--- src/rtl/musa_stage_sequencer.sv ---
// Multi-cycle control sequencer for the MUSA core: walks IFH/ID/EX/MEM/WB/HLT,
// emits per-stage strobes and counts retired instructions.
module musa_stage_sequencer (
  input  logic        clk,
  input  logic        rst_n,
  input  logic        run,
  input  logic [5:0]  opcode,
  input  logic        imem_ready,
  input  logic        dmem_ready,
  output logic [2:0]  stage,
  output logic        imem_req,
  output logic        ir_we,
  output logic        dmem_req,
  output logic        dmem_we,
  output logic        reg_we,
  output logic        pc_we,
  output logic        halted,
  output logic        illegal_op,
  output logic [15:0] retired
);

  typedef enum logic [2:0] {
    ST_IFH = 3'b000,
    ST_ID  = 3'b001,
    ST_EX  = 3'b010,
    ST_MEM = 3'b011,
    ST_WB  = 3'b100,
    ST_HLT = 3'b101
  } state_e;

  state_e      state_q, state_d;
  logic [15:0] retired_q, retired_d;

  logic is_r, is_ialu, is_lw, is_sw, is_br, is_nop, is_halt, is_undef;

  always_comb begin
    is_r    = 1'b0;
    is_ialu = 1'b0;
    is_lw   = 1'b0;
    is_sw   = 1'b0;
    is_br   = 1'b0;
    is_nop  = 1'b0;
    is_halt = 1'b0;
    case (opcode)
      6'b000000:                                    is_r    = 1'b1;
      6'b001000, 6'b001010, 6'b001100, 6'b001101:   is_ialu = 1'b1;
      6'b100011:                                    is_lw   = 1'b1;
      6'b101011:                                    is_sw   = 1'b1;
      6'b000100, 6'b001001, 6'b010001,
      6'b000011, 6'b000111:                         is_br   = 1'b1;
      6'b000001:                                    is_nop  = 1'b1;
      6'b000010:                                    is_halt = 1'b1;
      default: ;
    endcase
    is_undef = ~(is_r | is_ialu | is_lw | is_sw | is_br | is_nop | is_halt);
  end

  // Strobes are gated by rst_n as well as run so nothing leaks out while reset is held.
  always_comb begin
    state_d    = state_q;
    imem_req   = 1'b0;
    ir_we      = 1'b0;
    dmem_req   = 1'b0;
    dmem_we    = 1'b0;
    reg_we     = 1'b0;
    pc_we      = 1'b0;
    illegal_op = 1'b0;
    if (run && rst_n) begin
      case (state_q)
        ST_IFH: begin
          imem_req = 1'b1;
          if (imem_ready) begin
            ir_we   = 1'b1;
            state_d = ST_ID;
          end
        end
        ST_ID: begin
          if (is_halt) begin
            state_d = ST_HLT;
          end else if (is_nop) begin
            pc_we   = 1'b1;
            state_d = ST_IFH;
          end else if (is_undef) begin
            illegal_op = 1'b1;
            pc_we      = 1'b1;
            state_d    = ST_IFH;
          end else begin
            state_d = ST_EX;
          end
        end
        ST_EX: begin
          if (is_br) begin
            pc_we   = 1'b1;
            state_d = ST_IFH;
          end else if (is_lw || is_sw) begin
            state_d = ST_MEM;
          end else begin
            state_d = ST_WB;
          end
        end
        ST_MEM: begin
          dmem_req = 1'b1;
          dmem_we  = is_sw;
          if (dmem_ready) begin
            if (is_sw) begin
              pc_we   = 1'b1;
              state_d = ST_IFH;
            end else begin
              state_d = ST_WB;
            end
          end
        end
        ST_WB: begin
          reg_we  = 1'b1;
          pc_we   = 1'b1;
          state_d = ST_IFH;
        end
        ST_HLT: state_d = ST_HLT;
        default: state_d = ST_IFH;
      endcase
    end
  end

  assign retired_d = retired_q + {15'd0, pc_we};

  always_ff @(posedge clk or negedge rst_n) begin
    if (!rst_n) begin
      state_q   <= ST_IFH;
      retired_q <= 16'd0;
    end else begin
      state_q   <= state_d;
      retired_q <= retired_d;
    end
  end

  assign stage   = state_q;
  assign halted  = rst_n && (state_q == ST_HLT);
  assign retired = retired_q;

endmodule
--- config.mk ---
export PLATFORM = ihp-sg13g2
export DESIGN_NAME = musa_stage_sequencer
export DESIGN_NICKNAME = d
export VERILOG_FILES = /design/src/rtl/musa_stage_sequencer.sv
export SDC_FILE = /design/constraint.sdc
export NUM_CORES = 1
export LEC_CHECK = 0
export ABC_CLOCK_PERIOD_IN_PS = 1100
export CAP_MARGIN = 40
export CORE_MARGIN = 24
export CORE_UTILIZATION = 38
export CTS_BUF_LIST = sg13g2_buf_2 sg13g2_buf_4 sg13g2_buf_8
export DETAILED_ROUTE_END_ITERATION = 8
export DONT_BUFFER_PORTS = 1
export PLACE_DENSITY_LB_ADDON = 0.15
export SETUP_SLACK_MARGIN = 0.15
export SKIP_CTS_REPAIR_TIMING = 1
export SLEW_MARGIN = 15
export SYNTH_ARGS = -nofsm -noshare
export SYNTH_HDL_FRONTEND = slang
export SYNTH_SLANG_ARGS = --single-unit
--- constraint.sdc ---
create_clock -name clk -period 1.1 [get_ports clk]
set_input_delay 0.055 -clock clk [delete_from_list [all_inputs] [get_ports clk]]
set_output_delay 0.055 -clock clk [all_outputs]
set_load 0.05 [all_outputs]
==> impl_summary.txt, run 1 <==
----------------------------------------------------
[Outcome]
  Run status ... finished, violations left
  Violations in the final reports ... fanout limit, setup timing

[Worst setup path]
  WP data required ... 1.04 ns
  Worst-path cell with the longest stage delay ... sg13g2_dfrbpq_2
  Startpoint of the worst setup timing path ... stage[0]$_DFFE_PN0P_
  Crit. End Element ... primary output
  Crit path cell chain ... nor2b_2 -> and4_1 -> a21o_1 -> a221oi_1 -> buf_2 -> buf_1 -> buf_1 -> inv_2 -> buf_8
  Start of the worst register-to-register path ... stage[0]$_DFFE_PN0P_
  Top fanout value on the critical path ... 5
  Critical Path Max Stage Delay ... 0.20 ns
  Most prevalent standard cell on the critical path ... sg13g2_buf_1
  Class of the most critical setup path ... flop to primary output
  Crit path DAT ... 1.24 ns
  Worst Setup Start Kind ... flop

[Timing]
  Number of hold violations in the final report ... 0
  Achievable Freq ... 772 MHz
  Post-route worst setup slack ... -0.195 ns
  Setup repair after global routing missed its margin ... yes
  Crit path time final ... 1.30 ns
  Worst Hold Margin ... 0.0684 ns
  Setup Total Neg Slack ... -1.22 ns
  Final Skew ... 0.00293 ns
  Worst slew margin relative to its limit ... 79.3%
  Worst Tran Pin Value ... 0.519 ns
  Final clock period utilization by the worst path ... 118%
  Endpoints failing setup ... 16
  Slew Viols, Final ... 0
  Number of max-fanout violations in the final report ... 1

[Logic synthesis]
  Netlist Area Pre-Place ... 0.00217 sq mm
  Complex-gate fraction of the synthesized area ... 8.37%
  Simple-gate area share of the yosys netlist ... 31.5%
  Flip-flop and latch count after synthesis ... 19
  Gate count of the mapped netlist ... 135
  Syn Nets ... 146
  Unique cell type count in the Yosys netlist ... 28
  Sequential cell area fraction in the yosys report ... 42.9%
  Mux share of post-synthesis cell area ... 0.837%
  Yosys warns ... 1
  Dominant combinational cell family by area after synthesis ... simple AND/OR/NAND/NOR gates
  Average cell area after synthesis ... 16.1 sq um
  Main flop type after synthesis ... sg13g2_dfrbpq_1
  Fraction of synthesized cell area in xor and xnor cells ... 11.4%

[Layout]
  Fill cell total of the finished layout ... 313
  Core occupancy in the finished layout ... 54.6%
  Area growth from synthesis to layout ... 36.4%
  Final net count ... 215
  Diodes inserted ... 0
  Post-route insts no fill ... 203
  Flip-flop and latch area ... 936 sq um
  Fraction of final layout cells sized beyond drive strength 1 ... 23.6%
  Area of the multi-input gates ... 0.00123 sq mm

[Floorplan]
  Vert. Die Dim ... 124 um
  Horiz. Die Dim ... 124 um
  Placement row count ... 19
  N_taps ... 0
  Starting Density ... 40.1%
  Top-level port count ... 38
  Die area ... 0.0153 sq mm
  Placeable Area ... 0.00541 sq mm

[Detailed routing]
  First drt pass iteration count ... 4
  Wire per inst ... 25.3 um
  Metal2 Wirelength ... 2.72 mm
  DRC violations left ... 0
  Iter 0 DRT Violations ... 40
  Average vias per placed instance ... 5.71
  Total length of routed Metal3 wires ... 2.38 mm
  Number of routed nets with antenna violations ... 0
  Overall via count from detail_route ... 1,159
  Max layer used ... Metal4
  Wirelength, routed ... 5.13 mm
  Wire length on Metal4 ... 23 um

[Placed design]
  Number of instances in the placed design ... 186
  Weighted congestion at the end of routability-driven global placement ... 0.513
  Detail Placement HPWL ... 3.88 mm
  Number of buffers inserted by port buffering ... 0

[Run]
  Maxcap violations ... 0

[Global route]
  Pin count of the biggest net entering global routing ... 23
  Combined global-route utilization of all metal layers ... 4.31%
  Number of antenna violations at the first check in global routing ... 0
  Via count of the first global-routing pass ... 1,187
  GR Overflow Total ... 0
  First-pass GRT wire length ... 7.49 mm

[Clocking]
  TritonCTS buffer count ... 5
  CTS tree ... done
  Number of sinks on the clock net ... 19
  Max Root-Sink Buffers ... 2
  Cell at the root of the clock tree ... sg13g2_buf_4
  Insertion delay of the later-clocked pin in the worst-skew pair ... 0.19 ns
  Clock transition at the registers of the reported paths ... 0.04 ns
  H-tree depth ... 2

[Power and ir drop]
  Areal power density over the cells ... 889 mW/mm^2
  Post-layout total power ... 2630 uW
  Peak supply drop ... 0.0105 V
  Leakage ... 0.171 uW

[Worst hold path]
  Hold crit path type ... primary input to flop
  Startpoint of the tightest hold check path ... rst_n

----------------------------------------------------
through the flow:
stage | cell area (sq um) | setup slack [ns]
floorplan | 2210 | -0.367
global placement | 2600 | -0.108
detailed placement | 2600 | -0.113
CTS | 2680 | -0.283
global route | 2960 | -0.287
finish | 2960 | -0.195
layout make-up:
type                    count  area share (%)
flip-flops and latches     19            31.7
multi-input cells         104            41.7
inverters                   7            1.35
clock buffers               5            2.45
repair buffers             67            22.7
clock inverters             1           0.184
cell families (layout without fill, tap and decap cells):
group           Yosys count  count (layout)
compound gates           17              17
xor+xnor                 17              17
buf+inv                  12              80
flops                    19              19
mux                       1               1
simple gates             69              69
power by group:
part	switching [uW]	total, uW	internal (uW)
combinational	677	1090	413
clock	152	322	170
sequential	67.6	1220	1150
total	897	2630	1730
synthesized netlist by cell type, types with 5 or more instances:
cell type | n | area (sq um)
sg13g2_a21oi_1 | 5 | 45.4
sg13g2_dfrbpq_1 | 19 | 931
sg13g2_inv_1 | 7 | 38.1
sg13g2_nand2_1 | 6 | 43.5
sg13g2_nand2b_1 | 9 | 81.6
sg13g2_nand3_1 | 5 | 45.4
sg13g2_nand3b_1 | 6 | 76.2
sg13g2_nor2_1 | 10 | 72.6
sg13g2_nor3_1 | 7 | 63.5
sg13g2_nor4_1 | 6 | 65.3
sg13g2_o21ai_1 | 6 | 54.4
sg13g2_xnor2_1 | 13 | 189
final timing paths:
path                       slack [ns]  cells after the start               endpoint
min in group asynchronous        0.82                      1   retired[2]$_DFF_PN0_
hold / removal                   0.07                      3   stage[0]$_DFFE_PN0P_
setup / recovery                -0.20                      9                  pc_we
max in group asynchronous        0.25                      1   retired[8]$_DFF_PN0_
hold reg to reg                  0.30                      1  retired[14]$_DFF_PN0_
setup reg to reg                -0.16                      8  retired[10]$_DFF_PN0_
critical path: cells and delay by family, from the launching register on:
family	cells	cell delay, ns
AO/OA/AOI/OAI	2	0.26
buffers and inverters	5	0.42
flip-flops	1	0.20
AND/OR/NAND/NOR	2	0.18
state kept, by name, summed over array words and instances (netlist names):
signal   count
retired     16
stage        3
routing by layer:
metal | up-vias | track usage (%)
Metal5 | - | 0
Metal4 | 0 | 0
Metal3 | 6 | 7.78
Metal2 | 527 | 9.61
Metal1 | 626 | -
placed cells by master, fill, tap and decap left out, types with 2 or more instances in the layout:
cell              n
sg13g2_nand3_1    5
sg13g2_and4_1     2
sg13g2_xnor2_1   13
sg13g2_nand2_1    5
sg13g2_buf_4      7
sg13g2_nor4_2     4
sg13g2_o21ai_1    6
sg13g2_or3_1      3
sg13g2_nor2_1     5
sg13g2_a21o_1     3
sg13g2_buf_8      9
sg13g2_nor3_1     2
sg13g2_a21oi_2    3
sg13g2_nand2b_1   9
sg13g2_inv_1      7
sg13g2_nand4_1    2
sg13g2_a221oi_1   3
sg13g2_nand3b_1   6
sg13g2_nor4_1     4
sg13g2_buf_1     47
sg13g2_a21oi_1    2
sg13g2_or2_1      3
sg13g2_dfrbpq_2   3
sg13g2_nor3_2     5
sg13g2_dfrbpq_1  16
sg13g2_nor2b_1    2
sg13g2_and2_1     3
sg13g2_nor2_2     5
sg13g2_xor2_1     4
sg13g2_buf_2      8
Note: power is estimated with default switching activity, not from simulation.
==> inputs of run 2 (changes only) <==
- RECOVER_POWER: default -> 100
==> impl_summary.txt, run 2 (synthesis results as in run 1) <==
----------------------------------------------------
[Detailed routing]
  Metal2 Wirelength ... 2.71 mm (was 2.72 mm)
  Max layer used ... Metal4 (unchanged)
  Wire length on Metal4 ... 55 um (was 23 um)
  Wirelength, routed ... 5.11 mm (was 5.13 mm)
  Average vias per placed instance ... 5.76 (was 5.71)
  Number of routed nets with antenna violations ... 0 (unchanged)
  Total length of routed Metal3 wires ... 2.35 mm (was 2.38 mm)
  Overall via count from detail_route ... 1,170 (was 1,159)
  DRC violations left ... 0 (unchanged)
  Wire per inst ... 25.2 um (was 25.3 um)
  First drt pass iteration count ... 4 (unchanged)
  Iter 0 DRT Violations ... 40 (unchanged)

[Power and ir drop]
  Leakage ... 0.171 uW (about the same)
  Post-layout total power ... 2610 uW (was 2630 uW)
  Peak supply drop ... 0.0105 V (unchanged)
  Areal power density over the cells ... 889 mW/mm^2 (about the same)

[Layout]
  Max reg flops ... 16 (unchanged)
  Area growth from synthesis to layout ... 35.6% (was 36.4%)
  Most frequent cells in the layout ... sg13g2_buf_1 (51), sg13g2_dfrbpq_1 (16), sg13g2_xnor2_1 (13) (was sg13g2_buf_1 (47), sg13g2_dfrbpq_1 (16), sg13g2_xnor2_1 (13))
  Flip-flop and latch area ... 936 sq um (unchanged)
  Diodes inserted ... 0 (unchanged)
  Commonest non-fill, non-tap cell in the layout ... sg13g2_buf_1 (unchanged)
  Post-route insts no fill ... 203 (unchanged)
  Final net count ... 215 (unchanged)
  Fill cell total of the finished layout ... 314 (was 313)
  Area of the multi-input gates ... 0.00123 sq mm (about the same)
  Fraction of final layout cells sized beyond drive strength 1 ... 21.2% (was 23.6%)

[Placed design]
  Weighted congestion at the end of routability-driven global placement ... 0.513 (unchanged)
  Detail Placement HPWL ... 3.88 mm (unchanged)
  Number of buffers inserted by port buffering ... 0 (unchanged)
  Number of instances in the placed design ... 186 (unchanged)

[Worst setup path]
  Top fanout value on the critical path ... 5 (unchanged)
  Class of the most critical setup path ... flop to primary output (unchanged)
  Worst-path cell with the longest stage delay ... sg13g2_dfrbpq_2 (unchanged)
  Crit path DAT ... 1.24 ns (about the same)
  Critical Path Max Stage Delay ... 0.20 ns (about the same)
  Reg2Reg Setup Slack ... -0.17 ns (was -0.16 ns)
  Most prevalent standard cell on the critical path ... sg13g2_buf_1 (unchanged)
  WP data required ... 1.04 ns (about the same)
  Crit. End Element ... primary output (unchanged)
  Number of cell instances on the worst register-to-register path ... 8 (unchanged)
  Worst Setup Start Kind ... flop (unchanged)
  Crit path cell chain ... nor2b_2 -> and4_1 -> a21o_1 -> a221oi_1 -> buf_2 -> buf_1 -> buf_1 -> inv_2 -> buf_8 (unchanged)
  Capture point of the worst reg-to-reg path ... retired[10]$_DFF_PN0_ (unchanged)
  Start of the worst register-to-register path ... stage[0]$_DFFE_PN0P_ (unchanged)

[Timing]
  Endpoints failing setup ... 19 (was 16)
  Post-route worst setup slack ... -0.199 ns (was -0.195 ns)
  Achievable Freq ... 770 MHz (was 772 MHz)
  Crit path time final ... 1.30 ns (about the same)
  Slew Viols, Final ... 0 (unchanged)
  Number of hold violations in the final report ... 0 (unchanged)
  Final Skew ... 0.00293 ns (about the same)
  Setup repair after global routing missed its margin ... yes (unchanged)
  Number of max-fanout violations in the final report ... 1 (unchanged)
  Worst Hold Margin ... 0.0729 ns (was 0.0684 ns)
  Final clock period utilization by the worst path ... 118% (about the same)
  Worst Tran Pin Value ... 0.518 ns (was 0.519 ns)
  Worst slew margin relative to its limit ... 79.3% (about the same)

[Floorplan]
  Placeable Area ... 0.00541 sq mm (unchanged)
  Horiz. Die Dim ... 124 um (unchanged)
  N_taps ... 0 (unchanged)
  Die area ... 0.0153 sq mm (unchanged)
  Placement row count ... 19 (unchanged)
  Starting Density ... 40.1% (unchanged)
  Vert. Die Dim ... 124 um (unchanged)
  Top-level port count ... 38 (unchanged)

[Worst hold path]
  Cell depth of the worst hold path ... 3 (unchanged)
  Hold crit path type ... primary input to flop (unchanged)
  Worst Hold End ... stage[0]$_DFFE_PN0P_ (unchanged)
  Startpoint of the tightest hold check path ... rst_n (unchanged)

[Global route]
  GR Overflow Total ... 0 (unchanged)
  Via count of the first global-routing pass ... 1,187 (unchanged)
  First-pass GRT wire length ... 7.49 mm (unchanged)
  Pin count of the biggest net entering global routing ... 23 (unchanged)
  Number of antenna violations at the first check in global routing ... 0 (unchanged)
  Combined global-route utilization of all metal layers ... 4.31% (unchanged)

[Clocking]
  CTS tree ... done (unchanged)
  H-tree depth ... 2 (unchanged)
  Max Root-Sink Buffers ... 2 (unchanged)
  Insertion delay of the later-clocked pin in the worst-skew pair ... 0.19 ns (about the same)
  Clock transition at the registers of the reported paths ... 0.04 ns (about the same)
  Number of sinks on the clock net ... 19 (unchanged)
  TritonCTS buffer count ... 5 (unchanged)
  Cell at the root of the clock tree ... sg13g2_buf_4 (unchanged)

[Outcome]
  Violations in the final reports ... fanout limit, setup timing (unchanged)
  Run status ... finished, violations left (unchanged)

[Run]
  Maxcap violations ... 0 (unchanged)

----------------------------------------------------
## run 2: worst max-delay path: cells and delay by family, from the launching register on
kind / cells / cell delay (ns)
buf+inv: 5 / 0.42
compound gates: 2 / 0.26
flops: 1 / 0.20
simple gates: 2 / 0.18
## run 2: worst max-delay path by stage
stage,slack [ns],endpoint,cells past startpoint,startpoint
floorplan,-0.37,retired[1]$_DFF_PN0_,9,stage[0]$_DFFE_PN0P_
global placement,-0.11,retired[8]$_DFF_PN0_,7,stage[0]$_DFFE_PN0P_
detailed placement,-0.11,retired[7]$_DFF_PN0_,8,stage[0]$_DFFE_PN0P_
CTS,-0.28,pc_we,9,stage[0]$_DFFE_PN0P_
global route,-0.29,pc_we,9,stage[0]$_DFFE_PN0P_
finish,-0.20,pc_we,9,stage[0]$_DFFE_PN0P_
## run 2: layout make-up
cell class | instances | share of cell area (%)
Timing Repair Buffer | 67 | 22.4
Multi-Input combinational cell | 104 | 41.8
Sequential cell | 19 | 31.8
Inverter | 7 | 1.36
Clock inverter | 1 | 0.185
Clock buffer | 5 | 2.47
## run 2: layer usage
layer   track usage [%]  up-vias
Metal1                -      625
Metal3             7.78       18
Metal5                0        -
Metal2             9.61      527
Metal4                0        0
## run 2: metrics by stage
step / cell area [sq um] / setup slack, ns / TNS (ns) / utilization (%)
finish: 2940 / -0.199 / -1.38 / 54.3
global route: 2940 / -0.287 / -3.24 / 54.3
CTS: 2680 / -0.283 / -1.76 / 49.5
detailed placement: 2600 / -0.113 / -1.04 / 48.0
global placement: 2600 / -0.108 / -0.935 / 48.0
floorplan: 2210 / -0.367 / -5.96 / -
## run 2: where the power goes
group / internal [uW] / switching, uW / total [uW]
Clock: 170 / 152 / 322
Sequential: 1150 / 67.8 / 1220
Combinational: 401 / 674 / 1080
==> inputs of run 3 (changes only) <==
- PLACE_DENSITY: default -> 0.66
- PLACE_DENSITY_LB_ADDON: 0.15 -> default
==> impl_summary.txt, run 3 (synthesis results as in run 1) <==
----------------------------------------------------
[Floorplan]
  Starting Density ... 40.1% (unchanged)
  Placeable Area ... 0.00541 sq mm (unchanged)
  Placement row count ... 19 (unchanged)
  N_taps ... 0 (unchanged)
  Die area ... 0.0153 sq mm (unchanged)
  Top-level port count ... 38 (unchanged)
  Horiz. Die Dim ... 124 um (unchanged)
  Vert. Die Dim ... 124 um (unchanged)

[Layout]
  Max reg flops ... 16 (unchanged)
  Core occupancy in the finished layout ... 54.1% (was 54.3%)
  Area growth from synthesis to layout ... 35.1% (was 35.6%)
  Final net count ... 206 (was 215)
  Fraction of final layout cells sized beyond drive strength 1 ... 25.0% (was 21.2%)
  Area of the multi-input gates ... 0.00124 sq mm (was 0.00123 sq mm)
  Diodes inserted ... 0 (unchanged)
  Fill cell total of the finished layout ... 304 (was 314)
  Commonest non-fill, non-tap cell in the layout ... sg13g2_buf_1 (unchanged)
  Flip-flop and latch area ... 936 sq um (unchanged)
  Most frequent cells in the layout ... sg13g2_buf_1 (40), sg13g2_dfrbpq_1 (16), sg13g2_xnor2_1 (13) (was sg13g2_buf_1 (51), sg13g2_dfrbpq_1 (16), sg13g2_xnor2_1 (13))

[Clocking]
  H-tree depth ... 2 (unchanged)
  CTS tree ... done (unchanged)
  Cell at the root of the clock tree ... sg13g2_buf_4 (unchanged)
  Clock transition at the registers of the reported paths ... 0.04 ns (about the same)
  Number of sinks on the clock net ... 19 (unchanged)
  Insertion delay of the later-clocked pin in the worst-skew pair ... 0.19 ns (about the same)
  TritonCTS buffer count ... 5 (unchanged)
  Max Root-Sink Buffers ... 2 (unchanged)

[Timing]
  Final Skew ... 0.00672 ns (was 0.00293 ns)
  Setup repair after global routing missed its margin ... yes (unchanged)
  Slew Viols, Final ... 0 (unchanged)
  Worst slew margin relative to its limit ... 79.2% (was 79.3%)
  Worst Tran Pin Value ... 0.521 ns (was 0.518 ns)
  Number of max-fanout violations in the final report ... 1 (unchanged)
  Post-route worst setup slack ... -0.0900 ns (was -0.199 ns)
  Final clock period utilization by the worst path ... 108% (was 118%)
  Number of hold violations in the final report ... 0 (unchanged)
  Crit path time final ... 1.19 ns (was 1.30 ns)
  Endpoints failing setup ... 13 (was 19)
  Achievable Freq ... 840 MHz (was 770 MHz)

[Global route]
  Via count of the first global-routing pass ... 1,182 (was 1,187)
  Combined global-route utilization of all metal layers ... 4.42% (was 4.31%)
  Number of antenna violations at the first check in global routing ... 0 (unchanged)
  Pin count of the biggest net entering global routing ... 23 (unchanged)
  First-pass GRT wire length ... 7.52 mm (was 7.49 mm)
  GR Overflow Total ... 0 (unchanged)

[Placed design]
  Number of buffers inserted by port buffering ... 0 (unchanged)
  Detail Placement HPWL ... 3.97 mm (was 3.88 mm)
  Setup Slack @ Placement ... -0.128 ns (was -0.113 ns)
  Weighted congestion at the end of routability-driven global placement ... 0.521 (was 0.513)

[Detailed routing]
  DRC violations left ... 0 (unchanged)
  Iter 0 DRT Violations ... 54 (was 40)
  Overall via count from detail_route ... 1,210 (was 1,170)
  Wirelength, routed ... 5.22 mm (was 5.11 mm)
  Average vias per placed instance ... 6.17 (was 5.76)
  Number of routed nets with antenna violations ... 0 (unchanged)
  First drt pass iteration count ... 4 (unchanged)
  Wire per inst ... 26.6 um (was 25.2 um)

[Power and ir drop]
  Peak supply drop ... 0.00458 V (was 0.0105 V)
  Areal power density over the cells ... 924 mW/mm^2 (was 889 mW/mm^2)
  Leakage ... 0.173 uW (was 0.171 uW)

[Worst setup path]
  Worst-path cell with the longest stage delay ... sg13g2_dfrbpq_2 (unchanged)
  Critical Path Max Stage Delay ... 0.19 ns (was 0.20 ns)
  Worst Setup Start Kind ... flop (unchanged)
  Top fanout value on the critical path ... 7 (was 5)
  Crit. End Element ... flop (was primary output)
  Crit path DAT ... 1.25 ns (was 1.24 ns)
  Class of the most critical setup path ... flop to flop (was flop to primary output)
  Worst Path Buf+Inv ... 2 (was 5)
  Category of cells accounting for the largest share of critical-path delay ... buffers and inverters (unchanged)
  Crit path cell chain ... nor2b_2 -> and4_1 -> a21o_1 -> a221oi_1 -> buf_2 -> buf_1 -> nand2b_1 -> xnor2_1 (was nor2b_2 -> and4_1 -> a21o_1 -> a221oi_1 -> buf_2 -> buf_1 -> buf_1 -> inv_2 -> buf_8)
  WP data required ... 1.16 ns (was 1.04 ns)

[Outcome]
  Run status ... finished, violations left (unchanged)
  Violations in the final reports ... fanout limit, setup timing (unchanged)

[Worst hold path]
  Hold crit path type ... primary input to flop (unchanged)

[Run]
  Maxcap violations ... 0 (unchanged)

----------------------------------------------------
## run 3: cell types whose count changed in the layout (fill, tap and decap cells not counted), sizes merged
cell | before | now
buf | 71 | 64
## run 3: worst min-delay path: cells and delay by family
| family | cells | cell delay (ns) |
|---|---|---|
| AO/OA/AOI/OAI | 2 | 0.12 |
| AND/OR/NAND/NOR | 1 | 0.07 |
## run 3: routing by layer
metal | up-vias | GRT usage (%) | wire, um
Metal1 | 608 | - | -
Metal2 | 571 | 11.9 | 2980
Metal3 | 31 | 6.40 | 2070
Metal4 | 0 | 0 | 164
Metal5 | - | 0 | 0
## run 3: where the power goes
group | total (uW) | switching, uW | internal (uW)
clock | 363 | 159 | 204
sequential | 1220 | 70.7 | 1150
combinational | 1120 | 697 | 427
total | 2710 | 927 | 1780
## run 3: final cells by class
class                   instances  share of cell area (%)
repair buffers                 58                    20.9
multi-input cells             104                    42.5
flip-flops and latches         19                    32.0
inverters                       7                    1.36
clock buffers                   7                    3.10
clock inverters                 1                   0.186
## run 3: path summary, 6_finish.rpt
check	from	endpoint	slack, ns	cells after the start
hold / removal	rst_n	stage[0]$_DFFE_PN0P_	0.1	3
min in group asynchronous	rst_n	retired[3]$_DFF_PN0_	0.82	1
max in group asynchronous	rst_n	stage[2]$_DFFE_PN0P_	0.25	1
setup / recovery	stage[0]$_DFFE_PN0P_	retired[5]$_DFF_PN0_	-0.09	8
setup reg to reg	stage[0]$_DFFE_PN0P_	retired[5]$_DFF_PN0_	-0.09	8
hold reg to reg	retired[14]$_DFF_PN0_	retired[14]$_DFF_PN0_	0.29	1
## run 3: through the flow
step / power, uW / hold slack (ns) / TNS (ns) / std cells / instance area, sq um
2_1_floorplan: 1930 / 0.152 / -5.96 / 135 / 2210
3_3_place_gp: 2120 / 0.163 / -0.343 / 179 / 2560
3_5_place_dp: 2150 / 0.162 / -1.17 / 179 / 2560
4_1_cts: 2520 / -0.0365 / -1.75 / 187 / 2650
5_1_grt: 2830 / 0.0925 / -1.64 / 196 / 2930
6_report: 2710 / 0.0951 / -0.453 / 196 / 2930
